$ cat src/rtl/mix_store_ctrl.sv
// MIX store sequencer: latches a store command, reads the target word when a partial field is
// stored, merges the register bytes in, and writes the result back through the memory port.
module mix_store_ctrl #(
  parameter int unsigned AW      = 12,
  parameter int unsigned TIMEOUT = 15
) (
  input  logic          clk,
  input  logic          rst,
  input  logic          start,
  input  logic [5:0]    field,
  input  logic [AW-1:0] addr,
  input  logic [30:0]   reg_in,
  output logic          stop,
  output logic          busy,
  output logic          err,
  output logic [AW-1:0] mem_addr,
  output logic          mem_rd,
  input  logic [30:0]   mem_rdata,
  output logic          mem_wr,
  output logic [30:0]   mem_wdata,
  input  logic          mem_ack
);

  localparam int unsigned CntBits = ($clog2(TIMEOUT + 1) > 4) ? $clog2(TIMEOUT + 1) : 4;
  localparam logic [CntBits-1:0] CntLast = CntBits'(TIMEOUT - 1);

  typedef enum logic [2:0] {
    StIdle,
    StRead,
    StMerge,
    StWrite,
    StDone
  } state_e;

  state_e               state_q, state_d;
  logic [5:0]           field_q, field_d;
  logic [AW-1:0]        addr_q, addr_d;
  logic [30:0]          reg_q, reg_d;
  logic [30:0]          rdata_q, rdata_d;
  logic [30:0]          wdata_q, wdata_d;
  logic [CntBits-1:0]   cnt_q, cnt_d;
  logic                 err_q, err_d;

  function automatic logic field_ok(logic [5:0] f);
    return (f[5:3] <= 3'd5) && (f[2:0] <= 3'd5) && (f[5:3] <= f[2:0]);
  endfunction

  // Byte b of the result takes register byte b+(5-R): shift the register bytes left by 5-R
  // byte positions, then select bytes L'..R with a mask. Only called with a valid field.
  function automatic logic [30:0] merge_word(logic [30:0] m, logic [30:0] r, logic [2:0] l,
                                             logic [2:0] rr);
    logic [30:0] res;
    logic [29:0] aligned;
    logic [29:0] mask;
    logic [2:0]  lp;
    int unsigned sh;
    res     = m;
    mask    = '0;
    lp      = (l == 3'd0) ? 3'd1 : l;
    sh      = 6 * (5 - int'(rr));
    aligned = r[29:0] << sh;
    if (l == 3'd0) res[30] = r[30];
    for (int b = 1; b <= 5; b++) begin
      if (b >= int'(lp) && b <= int'(rr)) mask[35-6*b -: 6] = 6'h3f;
    end
    res[29:0] = (m[29:0] & ~mask) | (aligned & mask);
    return res;
  endfunction

  always_comb begin
    state_d = state_q;
    field_d = field_q;
    addr_d  = addr_q;
    reg_d   = reg_q;
    rdata_d = rdata_q;
    wdata_d = wdata_q;
    cnt_d   = cnt_q;
    err_d   = err_q;

    unique case (state_q)
      StIdle: begin
        if (start) begin
          field_d = field;
          addr_d  = addr;
          reg_d   = reg_in;
          err_d   = 1'b0;
          cnt_d   = '0;
          if (!field_ok(field)) begin
            err_d   = 1'b1;
            state_d = StDone;
          end else if (field == 6'd5) begin
            wdata_d = reg_in;
            state_d = StWrite;
          end else begin
            state_d = StRead;
          end
        end
      end

      StRead: begin
        if (mem_ack) begin
          rdata_d = mem_rdata;
          state_d = StMerge;
        end else if (cnt_q == CntLast) begin
          err_d   = 1'b1;
          state_d = StDone;
        end else begin
          cnt_d = cnt_q + 1'b1;
        end
      end

      StMerge: begin
        wdata_d = merge_word(rdata_q, reg_q, field_q[5:3], field_q[2:0]);
        cnt_d   = '0;
        state_d = StWrite;
      end

      StWrite: begin
        // An ack in the limit cycle takes priority over the abort.
        if (mem_ack) begin
          state_d = StDone;
        end else if (cnt_q == CntLast) begin
          err_d   = 1'b1;
          state_d = StDone;
        end else begin
          cnt_d = cnt_q + 1'b1;
        end
      end

      StDone: begin
        state_d = StIdle;
      end

      default: begin
        state_d = StIdle;
      end
    endcase
  end

  always_ff @(posedge clk) begin
    if (rst) begin
      state_q <= StIdle;
      field_q <= '0;
      addr_q  <= '0;
      reg_q   <= '0;
      rdata_q <= '0;
      wdata_q <= '0;
      cnt_q   <= '0;
      err_q   <= 1'b0;
    end else begin
      state_q <= state_d;
      field_q <= field_d;
      addr_q  <= addr_d;
      reg_q   <= reg_d;
      rdata_q <= rdata_d;
      wdata_q <= wdata_d;
      cnt_q   <= cnt_d;
      err_q   <= err_d;
    end
  end

  assign stop      = (state_q == StDone);
  assign busy      = (state_q != StIdle);
  assign mem_rd    = (state_q == StRead);
  assign mem_wr    = (state_q == StWrite);
  assign mem_addr  = addr_q;
  assign mem_wdata = wdata_q;
  assign err       = err_q;

endmodule
$ cat config.mk
export PLATFORM = asap7
export DESIGN_NAME = mix_store_ctrl
export DESIGN_NICKNAME = d
export VERILOG_FILES = /design/src/rtl/mix_store_ctrl.sv
export SDC_FILE = /design/constraint.sdc
export NUM_CORES = 1
export LEC_CHECK = 0
export BUFFER_PORTS_ARGS = -buffer_cell BUFx2_ASAP7_75t_R
export CELL_PAD_IN_SITES_DETAIL_PLACEMENT = 1
export CELL_PAD_IN_SITES_GLOBAL_PLACEMENT = 1
export CORE_UTILIZATION = 45
export CORNER = WC
export DETAILED_ROUTE_END_ITERATION = 6
export PLACE_DENSITY = 0.9
export SLEW_MARGIN = 5
export SYNTH_ARGS = -nofsm -noshare
export SYNTH_HDL_FRONTEND = slang
export SYNTH_SLANG_ARGS = --single-unit
$ cat constraint.sdc
# times in ps, capacitances in fF
create_clock -name clk -period 510 [get_ports clk]
set_input_delay 76.5 -clock clk [delete_from_list [all_inputs] [get_ports clk]]
set_output_delay 76.5 -clock clk [all_outputs]
set_load 2 [all_outputs]
## After elaboration in Yosys (flattened, before gate mapping)

Index checks and enable logic that the tools add are counted.

- Flip-flop bits (word level): 119
- Latch bits: 0
- Bits in writable memories: 0
- ROM bits: 0
- Bits of input ports: 84
- Output and inout bits: 48
- Word-level logic and storage cells: 92
- Memories: 0

- Add/subtract/negate cells: 2
- Multiply operators: 1
- Div/mod/pow operators: 0
- Order comparisons: 13
- Eq/ne operators: 12
- Shift operators: 1
- Multiplexer cells: 32
- Bitwise logic cells: 4
- Reductions and logical operators: 19

Operator list:

| cell | count |
|---|---|
| $mux W31 | 3 |
| $pmux W31 S2 | 1 |
| $and A30 B30 Y30 | 2 |
| $mux W6 | 10 |
| $shl A30 B32 Y30 | 1 |
| $not A30 Y30 | 1 |
| $or A30 B30 Y30 | 1 |
| $mux W3 | 6 |
| $mux W4 | 3 |
| $pmux W3 S4 | 1 |
| $pmux W4 S3 | 1 |
| $reduce_and A4 Y1 | 3 |
| $ne A2 B2 Y1 const B | 5 |
| $logic_and A1 B1 Y1 | 7 |
| $mul A3 B4 Y7 const A | 1 |
| $eq A3 B2 Y1 const B | 2 |
| $eq A6 B3 Y1 const B | 1 |
| $ge A2 B3 Y1 const A | 2 |
| $ge A3 B3 Y1 const A | 2 |
| $le A2 B3 Y1 const A | 2 |
| $le A3 B3 Y1 const A | 2 |
| $le A3 B3 Y1 const B | 2 |
| $logic_not A3 Y1 | 2 |
| $reduce_bool A3 Y1 | 2 |
| 15 further kinds | 21 |

## Logic depth before layout (Yosys ltp)

Gate-level depths: netlist of run 1.

- Depth after elaboration: 10
- Depth in mapped cells: 10
- Depth with buffers taken out: 6

## Least setup slack after synthesis of run 1

OpenSTA, ideal clock, no wires.

- Path kind: register to register
- From: reg field_q[0]
- To: reg wdata_q[2], in the netlist mem_wdata[2]
- Arrival time: 422.2 ps
- Path slack: 60.5 ps
- Cell stages (with the launch flop): 9
- Clock period less this slack: 449.5 ps
- Path through: DFFHQNx1 BUFx6f AND2x4 OR3x1 OR5x1 OA211x2 INVx1 AO32x1 BUFx3

- Longest elaborated chain between the ends: 8

RTL lines:

| item | RTL line | RTL |
|---|---|---|
| from (decl) | 36 | `logic [5:0] field_q, field_d;` |
| from (signal assigned) | 152 | `field_q <= field_d;` |
| branches (longest 6 deep; another with $mul A3 B4 Y7) | -- |  |
| $or A30 B30 Y30 * | 66 | `res[29:0] = (m[29:0] & ~mask) \| (aligned & mask);` |
| $pmux W31 S2 * | 80 | `unique case (state_q)` |
| to (signal assigned) | 156 | `wdata_q <= wdata_d;` |
| to (decl) | 40 | `logic [30:0] wdata_q, wdata_d;` |

Mark *: on every way between the ends. The select of a mux whose other input is x is not followed.
A chain may end at the register's enable or synchronous reset.

## Worst setup path in the final report of run 1

- From: reg state_q[1]
- To: out busy

- Longest elaborated chain between the ends: 1

RTL lines:

| item | RTL line | RTL |
|---|---|---|
| from (decl) | 35 | `state_e state_q, state_d;` |
| from (signal assigned) | 142 | `state_q <= StIdle;` |
| from (signal assigned) | 151 | `state_q <= state_d;` |
| $reduce_bool A3 Y1 | 163 | `assign busy = (state_q != StIdle);` |
| to (decl) | 14 | `output logic busy,` |

Every way passes these cells.

==> results of run 1 <==
-- synthesized netlist by cell type, drive strengths merged --
cell,n
BUF,163
NAND2,77
OAI22,2
OA33,1
AOI221,5
INV,92
XOR2,2
OA21,33
AO222,1
OA22,5
AO22,2
NOR2,30
OR2,12
OA211,116
AO21,60
AND4,11
OAI21,10
AOI22,1
AND2,23
AOI21,10
AOI211,7
AO32,19
OR5,4
AO221,18
AND3,27
DFFHQN,119
OR4,9
OR3,42
-- cell type report --
| cell class | count | area [µm²] | share of cell area |
|---|---|---|---|
| Multi-Input combinational cell | 527 | 55.0 | 0.454 |
| Sequential cell | 119 | 34.7 | 0.286 |
| Timing Repair Buffer | 238 | 17.9 | 0.148 |
| Clock buffer | 20 | 4.21 | 0.0347 |
| Inverter | 92 | 4.08 | 0.0336 |
| Tap cell | 112 | 3.27 | 0.0269 |
| Clock inverter | 12 | 2.07 | 0.0171 |
-- logic make-up after synthesis --
| family | count (synthesis) |
|---|---|
| flip-flops | 119 |
| XOR/XNOR | 2 |
| AO/OA/AOI/OAI | 290 |
| buffers and inverters | 255 |
| AND/OR/NAND/NOR | 235 |
-- sequential cells by signal (all words and copies together) (netlist names) --
name and flops:
cnt_q 4, err 1, field_q 6, mem_addr 12, mem_wdata 31, rdata_q 31, reg_q 31, state_q 3
-- power groups by stage --
stage	registers [W]	clock network [W]	logic [W]
finish	0.000273	0.000256	0.000222
global route	0.000274	0.000264	0.000231
CTS	0.000273	0.000256	0.000214
detailed placement	0.000279	0	0.000210
global placement	0.000279	0	0.000208
floorplan	0.000273	0	0.000190
-- through the flow --
| stage | hold slack [ps] | utilization | total power (W) | instances | setup WS [ps] |
|---|---|---|---|---|---|
| floorplan | 82.0 | - | 0.000463 | 901 | 60.5 |
| global placement | 88.8 | 0.473 | 0.000487 | 1016 | 34.6 |
| detailed placement | 92.7 | 0.473 | 0.000489 | 1016 | 26.2 |
| CTS | 0.00934 | 0.508 | 0.000742 | 1071 | 1.31 |
| global route | 0.152 | 0.523 | 0.000769 | 1120 | 6.98 |
| finish | 6.20 | 0.523 | 0.000751 | 1120 | 17.5 |
-- critical path, cell delays in order (launching register included) --
cell and delay (ps):
DFFHQNx1 101, AND3x4 64, BUFx6f 50, INVx1 28
BUFx2 39
-- repair_timing --
| item | in CTS | in global routing |
|---|---|---|
| setup buffers | 0 | 2 |
| resized for setup | 4 | 1 |
| endpoints found under the hold margin | 23 | 47 |
| hold buffers | 23 | 47 |
| endpoints found under the setup margin | 1 | 1 |
-- final timing paths --
| check | slack, ps | end | startpoint |
|---|---|---|---|
| min reg2reg | 93 | mem_wdata[29] | mem_wdata[29] |
| max | 18 | busy | state_q[1] |
| max reg2reg | 18 | mem_wdata[3] | field_q[1] |
| min | 6 | reg_q[13] | reg_in[13] |
-- metal layers --
layer | GRT usage | up-vias | routed length (µm)
M3 | 0.230 | 722 | 1430
M2 | 0.266 | 4864 | 1090
M6 | 0 | 0 | 0
M4 | 0.0505 | 118 | 364
M1 | - | 3281 | -
M5 | 0.0262 | 0 | 83
M7 | 0 | - | 0
==> impl_results.md, run 1 <==
* Status: complete, no violations
* Worst hold path class: in2reg
* Relative slew slack at 0.181
* ANT nets after route at 0
* Setup TNS at 0 ps
* Int Pwr at 0.000507 W
* Hold depth at 2
* P_sw at roughly 0.00024 W
* Layout cell share with drive strength beyond 1 at 0.469
* Xor/xnor cell area share of the yosys netlist at 0.00302
* Vias at 8985
* Yosys warnings at 1
* CTS Buf Count at 17
* Worst Skew at between 9 and 10 ps
* Largest net degree at the start of global routing at 65
* CP Capture Type: output port
* Final WL at roughly 3.0 mm
* Aggregate global-route resource usage at 0.117
* Worst vdd ir at roughly 2300 µV
* # rows at 56
* Comb pwr share at 0.296
* N_diodes at 0
* Placed cell area at 110 µm²
* Main combinational cell family by area after synthesis: compound AO/OA/AOI/OAI gates
* Simple-gate area share of the yosys netlist at 0.201
* Die ar. at ~300 µm²
* Area grow syn2layout at 14.1%
* Detailed Place HPWL at about 2.1 mm
* Adder-cell share of the synthesized area at 0
* Synth Register Bits at 119
* Max cap viols at 0
* Post-route cell area at approximately 120 µm²
* Clk sink count at around 120
* Sw Share at 0.323
* Worst Path Required at 434 ps
* IO Port Bufs at 131
* Setup violators final at 0
* Most frequent cells in the layout: BUFx2 (226), DFFHQNx1 (117), OA211x2 (116)
* First-pass DRT Iterations at 4
* Fin crit period at approximately 490 ps
* IO Pins at ~130
* Mapped Cells at roughly 900
* Final period util at 0.966
* Initial Utilization at 0.458
* Seq/Total Area, Yosys at 0.326
* Drt drc at 0
* Die H at approximately 17 µm
* Depth of the most critical reg-to-reg path at 7
* Critical Path AT at roughly 420 ps
* Routability congestion estimate at approximately 0.60
* Die Wd at around 17 µm
* Commonest non-fill, non-tap cell in the layout: BUFx2
* RSZ-0062 raised after global routing: false
* Hold Fails Final Rpt at 0
* Clock Latency Late Sink at approximately 130 ps
* Tightest Pin Transition at 262 ps
* Clock network power share at 0.340
* Top post-synthesis cells by area: DFFHQNx1 (33%), OA211x2 (13%), BUFx2 (9.9%), NAND2x1 (6.1%), AO21x1 (4.9%)
* Sequential share of power at 0.363
* Top-area cell type share of the netlist area at 0.326
* Root Driver: BUFx4
* Via density at about 8
* Final nets at about 1.1k
* Core Area at 232 µm²
* Mapped Nets at 985
* Grt total ovfl at 0
* Leakage at 1540 nW
* Crit Path Max Fanout at 28
* H-Tree Depth at 4
* CTS tree: built
* Compound-Gate Fraction of Synth Area at 0.313
* Syn Area/Cell at between 0.1 and 0.15 µm²
* Number of global-route vias before repair at slightly above 8k
* Filler instances at ~1.6k
* Setup Crit Path Kind: reg2out
* Clk buf depth at 2
* Post-synth top area cell: DFFHQNx1
* Detailed Route Iter0 Violations at 225
* Unique cell type count in the Yosys netlist at 36
* Wire length of the first global-routing pass at between 4 and 5 mm
* Peak Freq at 2030 MHz
* Final max-slew violation count at 0
* Netlist Area Pre-Place at about 110 µm²
* DR WL/cell at roughly 2.7 µm
* CP Launch Type: flop
* Clock transition at path regs at 23 ps
* Power Density at 6190 nW/µm²
No activity file was read; power rests on OpenSTA's default activity.
==> run 2: changes to the inputs <==
--- a/config.mk
+++ b/config.mk
@@ -5,13 +5,13 @@
 export SDC_FILE = /design/constraint.sdc
 export NUM_CORES = 1
 export LEC_CHECK = 0
-export BUFFER_PORTS_ARGS = -buffer_cell BUFx2_ASAP7_75t_R
 export CELL_PAD_IN_SITES_DETAIL_PLACEMENT = 1
 export CELL_PAD_IN_SITES_GLOBAL_PLACEMENT = 1
-export CORE_UTILIZATION = 45
+export CORE_UTILIZATION = 49
 export CORNER = WC
 export DETAILED_ROUTE_END_ITERATION = 6
-export PLACE_DENSITY = 0.9
+export DONT_BUFFER_PORTS = 1
+export PLACE_DENSITY = 0.89
 export SLEW_MARGIN = 5
 export SYNTH_ARGS = -nofsm -noshare
 export SYNTH_HDL_FRONTEND = slang
==> run 2 against run 1 <==
  * Non-clock buffer count decreased by 58
  * Die area decreased by 7.2%
  * Core utilization increased by 1.7 points
  * Critical path depth increased by 2
  * Critical path type is now reg2reg
  * Critical endpoint is now mem_wdata[13]
==> impl_results.md, run 2 (synthesis gave the netlist of run 1 again) <==
* Status: complete, no violations (unchanged)
* Core Area at 214 µm² (was 232 µm²)
* ANT nets after route at 0 (unchanged)
* Detailed Route Iter0 Violations at 360 (was 225)
* IO Pins at 132 (unchanged)
* Max cap viols at 0 (unchanged)
* CTS Buf Count at 17 (unchanged)
* Postcts setup bufs at 0 (unchanged)
* Setup violators final at 0 (unchanged)
* Area grow syn2layout at 8.87% (was 14.1%)
* Setup TNS at 0 ps (unchanged)
* Initial Utilization at 0.496 (was 0.458)
* CP Capture Type: flop (was output port)
* Worst Path Required at 608 ps (was 434 ps)
* R2R Path Start: field_q[1] (unchanged)
* H-Tree Depth at 4 (unchanged)
* Critical Path AT at 584 ps (was 416 ps)
* RSZ-0062 raised after global routing: false (unchanged)
* Clk buf depth at 2 (unchanged)
* Setup Crit Path Kind: reg2reg (was reg2out)
* Clock transition at path regs at 21 ps (was 23 ps)
* Hold Startpoint: field[2] (was reg_in[13])
* First-pass DRT Iterations at 4 (unchanged)
* Filler instances at 1537 (was 1622)
* Leakage at 1440 nW (was 1540 nW)
* Via density at 8.46 (was 8.02)
* Worst hold path class: in2reg (unchanged)
* Most frequent cells in the layout: BUFx2 (168), DFFHQNx1 (117), OA211x2 (116) (was BUFx2 (226), DFFHQNx1 (117), OA211x2 (116))
* Number of global-route vias before repair at 7834 (was 8191)
* Final nets at 1021 (was 1079)
* Die H at 16.7 µm (was 17.4 µm)
* Routed M3 length at 1.58 mm (was 1.43 mm)
* DR WL/cell at 3.05 µm (was 2.65 µm)
* Routed length on M4 at 436 µm (was 364 µm)
* Peak Freq at 2060 MHz (was 2030 MHz)
* Clock Latency Late Sink at 125 ps (was 127 ps)
* Die ar. at 280 µm² (was 302 µm²)
* Die Wd at 16.7 µm (was 17.4 µm)
* Commonest non-fill, non-tap cell in the layout: BUFx2 (unchanged)
* Final WL at 3.22 mm (was 2.97 mm)
* M2 WL at 1.06 mm (was 1.09 mm)
* Wire length of the first global-routing pass at 4.53 mm (was 4.47 mm)
* Placed cell area at 99.9 µm² (was 110 µm²)
* # rows at 54 (was 56)
* Relative slew slack at 0.151 (was 0.181)
* Post-route cell area at 116 µm² (was 121 µm²)
* N_diodes at 0 (unchanged)
* Hold Fails Final Rpt at 0 (unchanged)
* Crit Path Max Fanout at 23 (was 28)
* IO Port Bufs at 0 (was 131)
* Layout cell share with drive strength beyond 1 at 0.436 (was 0.469)
* CP Launch Type: flop (unchanged)
* Clk sink count at 119 (unchanged)
* Vias at 8943 (was 8985)
* CTS tree: built (unchanged)
* Tightest Pin Transition at 272 ps (was 262 ps)
* Worst vdd ir at 2590 µV (was 2260 µV)
* Hold_ws at 4.88 ps (was 6.20 ps)
* Fin crit period at 486 ps (was 492 ps)
* Drt drc at 0 (unchanged)
* Detailed Place HPWL at 2.01 mm (was 2.11 mm)
* Power Density at 6320 nW/µm² (was 6190 nW/µm²)
* Routability congestion estimate at 0.616 (was 0.600)
* Grt total ovfl at 0 (unchanged)
* Largest net degree at the start of global routing at 84 (was 65)
* Final period util at 0.953 (was 0.966)
* Final max-slew violation count at 0 (unchanged)
* Aggregate global-route resource usage at 0.129 (was 0.117)
* Critical path startpoint: field_q[1] (was state_q[1])
* Final Util at 0.540 (was 0.523)
* Root Driver: BUFx4 (unchanged)
* Worst Skew at 8.45 ps (was 9.21 ps)
## run 2: changes by cell type in the layout (fill, tap and decap cells not counted), sizes merged
cell | previous run | this run
CKINVDC | 4 | 0
BUF | 258 | 202
INV | 100 | 101
## run 2: final timing paths
| path | end | slack (ps) | cells after the start |
|---|---|---|---|
| max reg2reg | mem_wdata[13] | 24 | 6 |
| min reg2reg | mem_wdata[29] | 92 | 1 |
| max | mem_wdata[13] | 24 | 6 |
| min | field_q[2] | 5 | 2 |
## run 2: final cells by class
cell class	instances	area, µm²	share of cell area
clock buffer	22	4.40	0.0380
multi-input combinational	527	55.0	0.475
tap	108	3.15	0.0272
clock inverter	9	0.758	0.00655
sequential	119	34.7	0.300
timing repair buffer	180	13.6	0.117
inverter	92	4.08	0.0353
## run 2: stage by stage
step                cells  setup WS [ps]  power [W]
floorplan             901           60.5   0.000463
global placement      880           42.6   0.000467
detailed placement    880           36.2   0.000469
CTS                  1003           8.76   0.000718
global route         1057           12.0   0.000747
finish               1057           24.1   0.000732
## run 2: power breakdown
part	switching (W)	total, W	internal [W]
combinational	0.000114	0.000212	0.0000979
sequential	0.0000207	0.000274	0.000253
clock	0.0000976	0.000245	0.000147
total	0.000232	0.000732	0.000498
## run 2: worst max-delay path, stage by stage, from the launching register on
cell	delay [ps]
DFFHQNx1	114
BUFx3	76
OR4x1	69
OA211x2	62
AO221x1	54
OR3x1	55
AOI221x1	27
## run 2: layer usage
layer	vias up	share of wire	global-route usage
M4	128	0.14	0.0438
M6	0	0	0
M2	4800	0.33	0.292
M7	-	0	0
M3	849	0.49	0.259
M1	3164	-	-
M5	2	0.043	0.0344
## run 2: timing repair
action                                 in CTS  in global routing
endpoints found under the hold margin     103                 55
resized for setup                           0                  1
setup endpoints to repair                   0                  1
hold buffers                               92                 54
==> run 3: changes to the inputs <==
--- a/config.mk
+++ b/config.mk
@@ -7,11 +7,13 @@
 export LEC_CHECK = 0
 export CELL_PAD_IN_SITES_DETAIL_PLACEMENT = 1
 export CELL_PAD_IN_SITES_GLOBAL_PLACEMENT = 1
-export CORE_UTILIZATION = 49
+export CORE_UTILIZATION = 50
 export CORNER = WC
+export CTS_BUF_LIST = BUFx4_ASAP7_75t_R
 export DETAILED_ROUTE_END_ITERATION = 6
 export DONT_BUFFER_PORTS = 1
-export PLACE_DENSITY = 0.89
+export PLACE_DENSITY = 0.9
+export SETUP_SLACK_MARGIN = 40.0
 export SLEW_MARGIN = 5
 export SYNTH_ARGS = -nofsm -noshare
 export SYNTH_HDL_FRONTEND = slang
==> run 3 against run 2 <==
  * Power down 13%
  * Die area down 1.8%
  * Count of clock-buffer cells in the layout down 4
==> impl_results.md, run 3 (synthesis gave the netlist of run 1 again) <==
* Power Density at 5690 nW/µm² (was 6320 nW/µm²)
* Hold Fails Final Rpt at 0 (unchanged)
* Leakage at 1360 nW (was 1440 nW)
* Final period util at 0.923 (was 0.953)
* Routability congestion estimate at 0.647 (was 0.616)
* Via density at 8.31 (was 8.46)
* Tightest Pin Transition at 258 ps (was 272 ps)
* Crit Reg-Reg Endpoint: mem_wdata[0] (was mem_wdata[13])
* Wire length of the first global-routing pass at 4.33 mm (was 4.53 mm)
* Multi-input logic area at 55.2 µm² (was 55.0 µm²)
* CP Capture Type: flop (unchanged)
* Status: complete, no violations (unchanged)
* Clock Latency Late Sink at 114 ps (was 125 ps)
* N_diodes at 0 (unchanged)
* Number of global-route vias before repair at 7732 (was 7834)
* Grt total ovfl at 0 (unchanged)
* Worst Path Required at 618 ps (was 608 ps)
* Critical Path AT at 579 ps (was 584 ps)
* Fin crit period at 471 ps (was 486 ps)
* # rows at 53 (was 54)
* Clk sink count at 119 (unchanged)
* Filler instances at 1473 (was 1537)
* IO Port Bufs at 0 (unchanged)
* RSZ-0062 raised after global routing: true (was false)
* Vias at 8552 (was 8943)
* Depth of the most critical reg-to-reg path at 7 (was 6)
* Die Wd at 16.6 µm (was 16.7 µm)
* Clock transition at path regs at 35 ps (was 21 ps)
* CP max-delay cell: DFFHQNx2 (was DFFHQNx1)
* Final WL at 3.00 mm (was 3.22 mm)
* Clk buf depth at 2 (unchanged)
* Hold path endpoint: mem_wdata[8] (was field_q[2])
* Int Pwr at 0.000411 W (was 0.000498 W)
* Clock network power share at 0.243 (was 0.335)
* Final max-slew violation count at 0 (unchanged)
* First-pass DRT Iterations at 4 (unchanged)
* Setup TNS at 0 ps (unchanged)
* Most frequent cells in the layout: BUFx2 (139), DFFHQNx1 (117), OA211x2 (116) (was BUFx2 (168), DFFHQNx1 (117), OA211x2 (116))
* Crit Path Max Fanout at 15 (was 23)
* Sw Share at 0.354 (was 0.317)
* CTS Buf Count at 17 (unchanged)
* Reg-to-reg setup timing slack at 39 ps (was 24 ps)
* Largest net degree at the start of global routing at 83 (was 84)
* H-Tree Depth at 4 (unchanged)
* CP Launch Type: flop (unchanged)
* DR WL/cell at 2.92 µm (was 3.05 µm)
* Setup violators final at 0 (unchanged)
* Relative slew slack at 0.194 (was 0.151)
* P_sw at 0.000226 W (was 0.000232 W)
* Root Driver: BUFx4 (unchanged)
* Aggregate global-route resource usage at 0.125 (was 0.129)
* Core Area at 208 µm² (was 214 µm²)
* Setup Crit Path Kind: reg2reg (unchanged)
* ANT nets after route at 0 (unchanged)
* Drt drc at 0 (unchanged)
* Final nets at 994 (was 1021)
* Worst vdd ir at 1790 µV (was 2590 µV)
* Hold Startpoint: reg_in[8] (was field[2])
* CTS tree: built (unchanged)
* R2R Path Start: field_q[0] (was field_q[1])
* Comb pwr share at 0.331 (was 0.290)
* Die H at 16.6 µm (was 16.7 µm)
* Peak Freq at 2120 MHz (was 2060 MHz)
* Critical path's largest stage delay at 122 ps (was 114 ps)
* Hold depth at 2 (unchanged)
* Most used cell, CP: OA211x2
* Commonest non-fill, non-tap cell in the layout: BUFx2 (unchanged)
* Detailed Route Iter0 Violations at 274 (was 360)
* Area grow syn2layout at 5.42% (was 8.87%)
* Critical-path cell list: BUFx2, NAND2x1, OA211x2, OA211x2, INVx1, OA211x2, OA21x2 (was BUFx3, OR4x1, OA211x2, AO221x1, OR3x1, AOI221x1)
* FF+latch area at 34.7 µm² (unchanged)
* Max cap viols at 0 (unchanged)
* Die ar. at 275 µm² (was 280 µm²)
* Worst hold path class: in2reg (unchanged)
* Non-filler instance count after layout at 1029 (was 1057)
* Initial Utilization at 0.511 (was 0.496)
* Detailed Place HPWL at 2.01 mm (about the same)
* Worst Skew at 9.77 ps (was 8.45 ps)
* Sequential share of power at 0.426 (was 0.375)
* Placed cells at 877 (was 880)
* IO Pins at 132 (unchanged)
* Layout cell share with drive strength beyond 1 at 0.425 (was 0.436)
run 3: changes by cell type in the layout (fill, tap and decap cells not counted), moves of 2 or more:
cell    previous run  this run
BUFx10            18         0
BUFx5              1         3
BUFx2            168       139
INVx5              2         6
BUFx4              1        19
INVx4              0         3
run 3: through the flow:
| stage | utilization | total power, W | hold slack [ps] | area, µm² | setup slack (ps) |
|---|---|---|---|---|---|
| floorplan | - | 0.000463 | 82.0 | 106 | 60.5 |
| global placement | 0.479 | 0.000465 | 73.3 | 99.6 | 29.5 |
| detailed placement | 0.479 | 0.000468 | 73.7 | 99.6 | 20.9 |
| CTS | 0.526 | 0.000626 | 0.748 | 109 | 34.2 |
| global route | 0.539 | 0.000654 | -1.42 | 112 | 33.0 |
| finish | 0.539 | 0.000637 | 7.02 | 112 | 39.3 |
run 3: how the worst max path moves through the flow:
stage | from | to | slack [ps] | depth (start not counted)
floorplan | field_q[0] | mem_wdata[2] | 61 | 8
global placement | field_q[1] | mem_wdata[2] | 30 | 7
detailed placement | field_q[1] | mem_wdata[2] | 21 | 7
CTS | field_q[1] | mem_wdata[2] | 34 | 7
global route | field_q[0] | mem_wdata[27] | 33 | 6
finish | field_q[0] | mem_wdata[0] | 39 | 7
run 3: critical path: cells and delay by family (launching register included):
family          cells  cell delay (ps)
simple gates        1               59
compound gates      4              200
flops               1              122
buf+inv             2               86
run 3: final cells by class:
| cell class | count | share of cell area |
|---|---|---|
| Inverter | 92 | 0.0371 |
| Tap cell | 106 | 0.0276 |
| Clock buffer | 18 | 0.0164 |
| Multi-Input combinational cell | 527 | 0.492 |
| Timing Repair Buffer | 153 | 0.104 |
| Sequential cell | 119 | 0.310 |
| Clock inverter | 14 | 0.0129 |
run 3: what timing repair did:
item | in CTS | in global routing
setup buffers | 0 | 10
resized for setup | 7 | 11
hold endpoints to repair | 102 | 23
hold buffers | 86 | 23
pin swaps | 0 | 1
gates cloned | 0 | 1
setup endpoints to repair | 11 | 23
run 3: metal layers:
layer / wire, µm / track usage / up-vias
M4: 390 / 0.0476 / 122
M2: 1040 / 0.275 / 4626
M3: 1450 / 0.244 / 693
M6: 0 / 0 / 0
M1: - / - / 3111
M5: 128 / 0.0435 / 0
M7: 0 / 0 / -
run 3: power by group through the flow:
stage	sequential (W)	clock, W	combinational, W
2_1_floorplan	0.000273	0	0.000190
3_3_place_gp	0.000279	0	0.000186
3_5_place_dp	0.000279	0	0.000188
4_1_cts	0.000271	0.000154	0.000200
5_1_grt	0.000273	0.000163	0.000218
6_report	0.000272	0.000155	0.000211
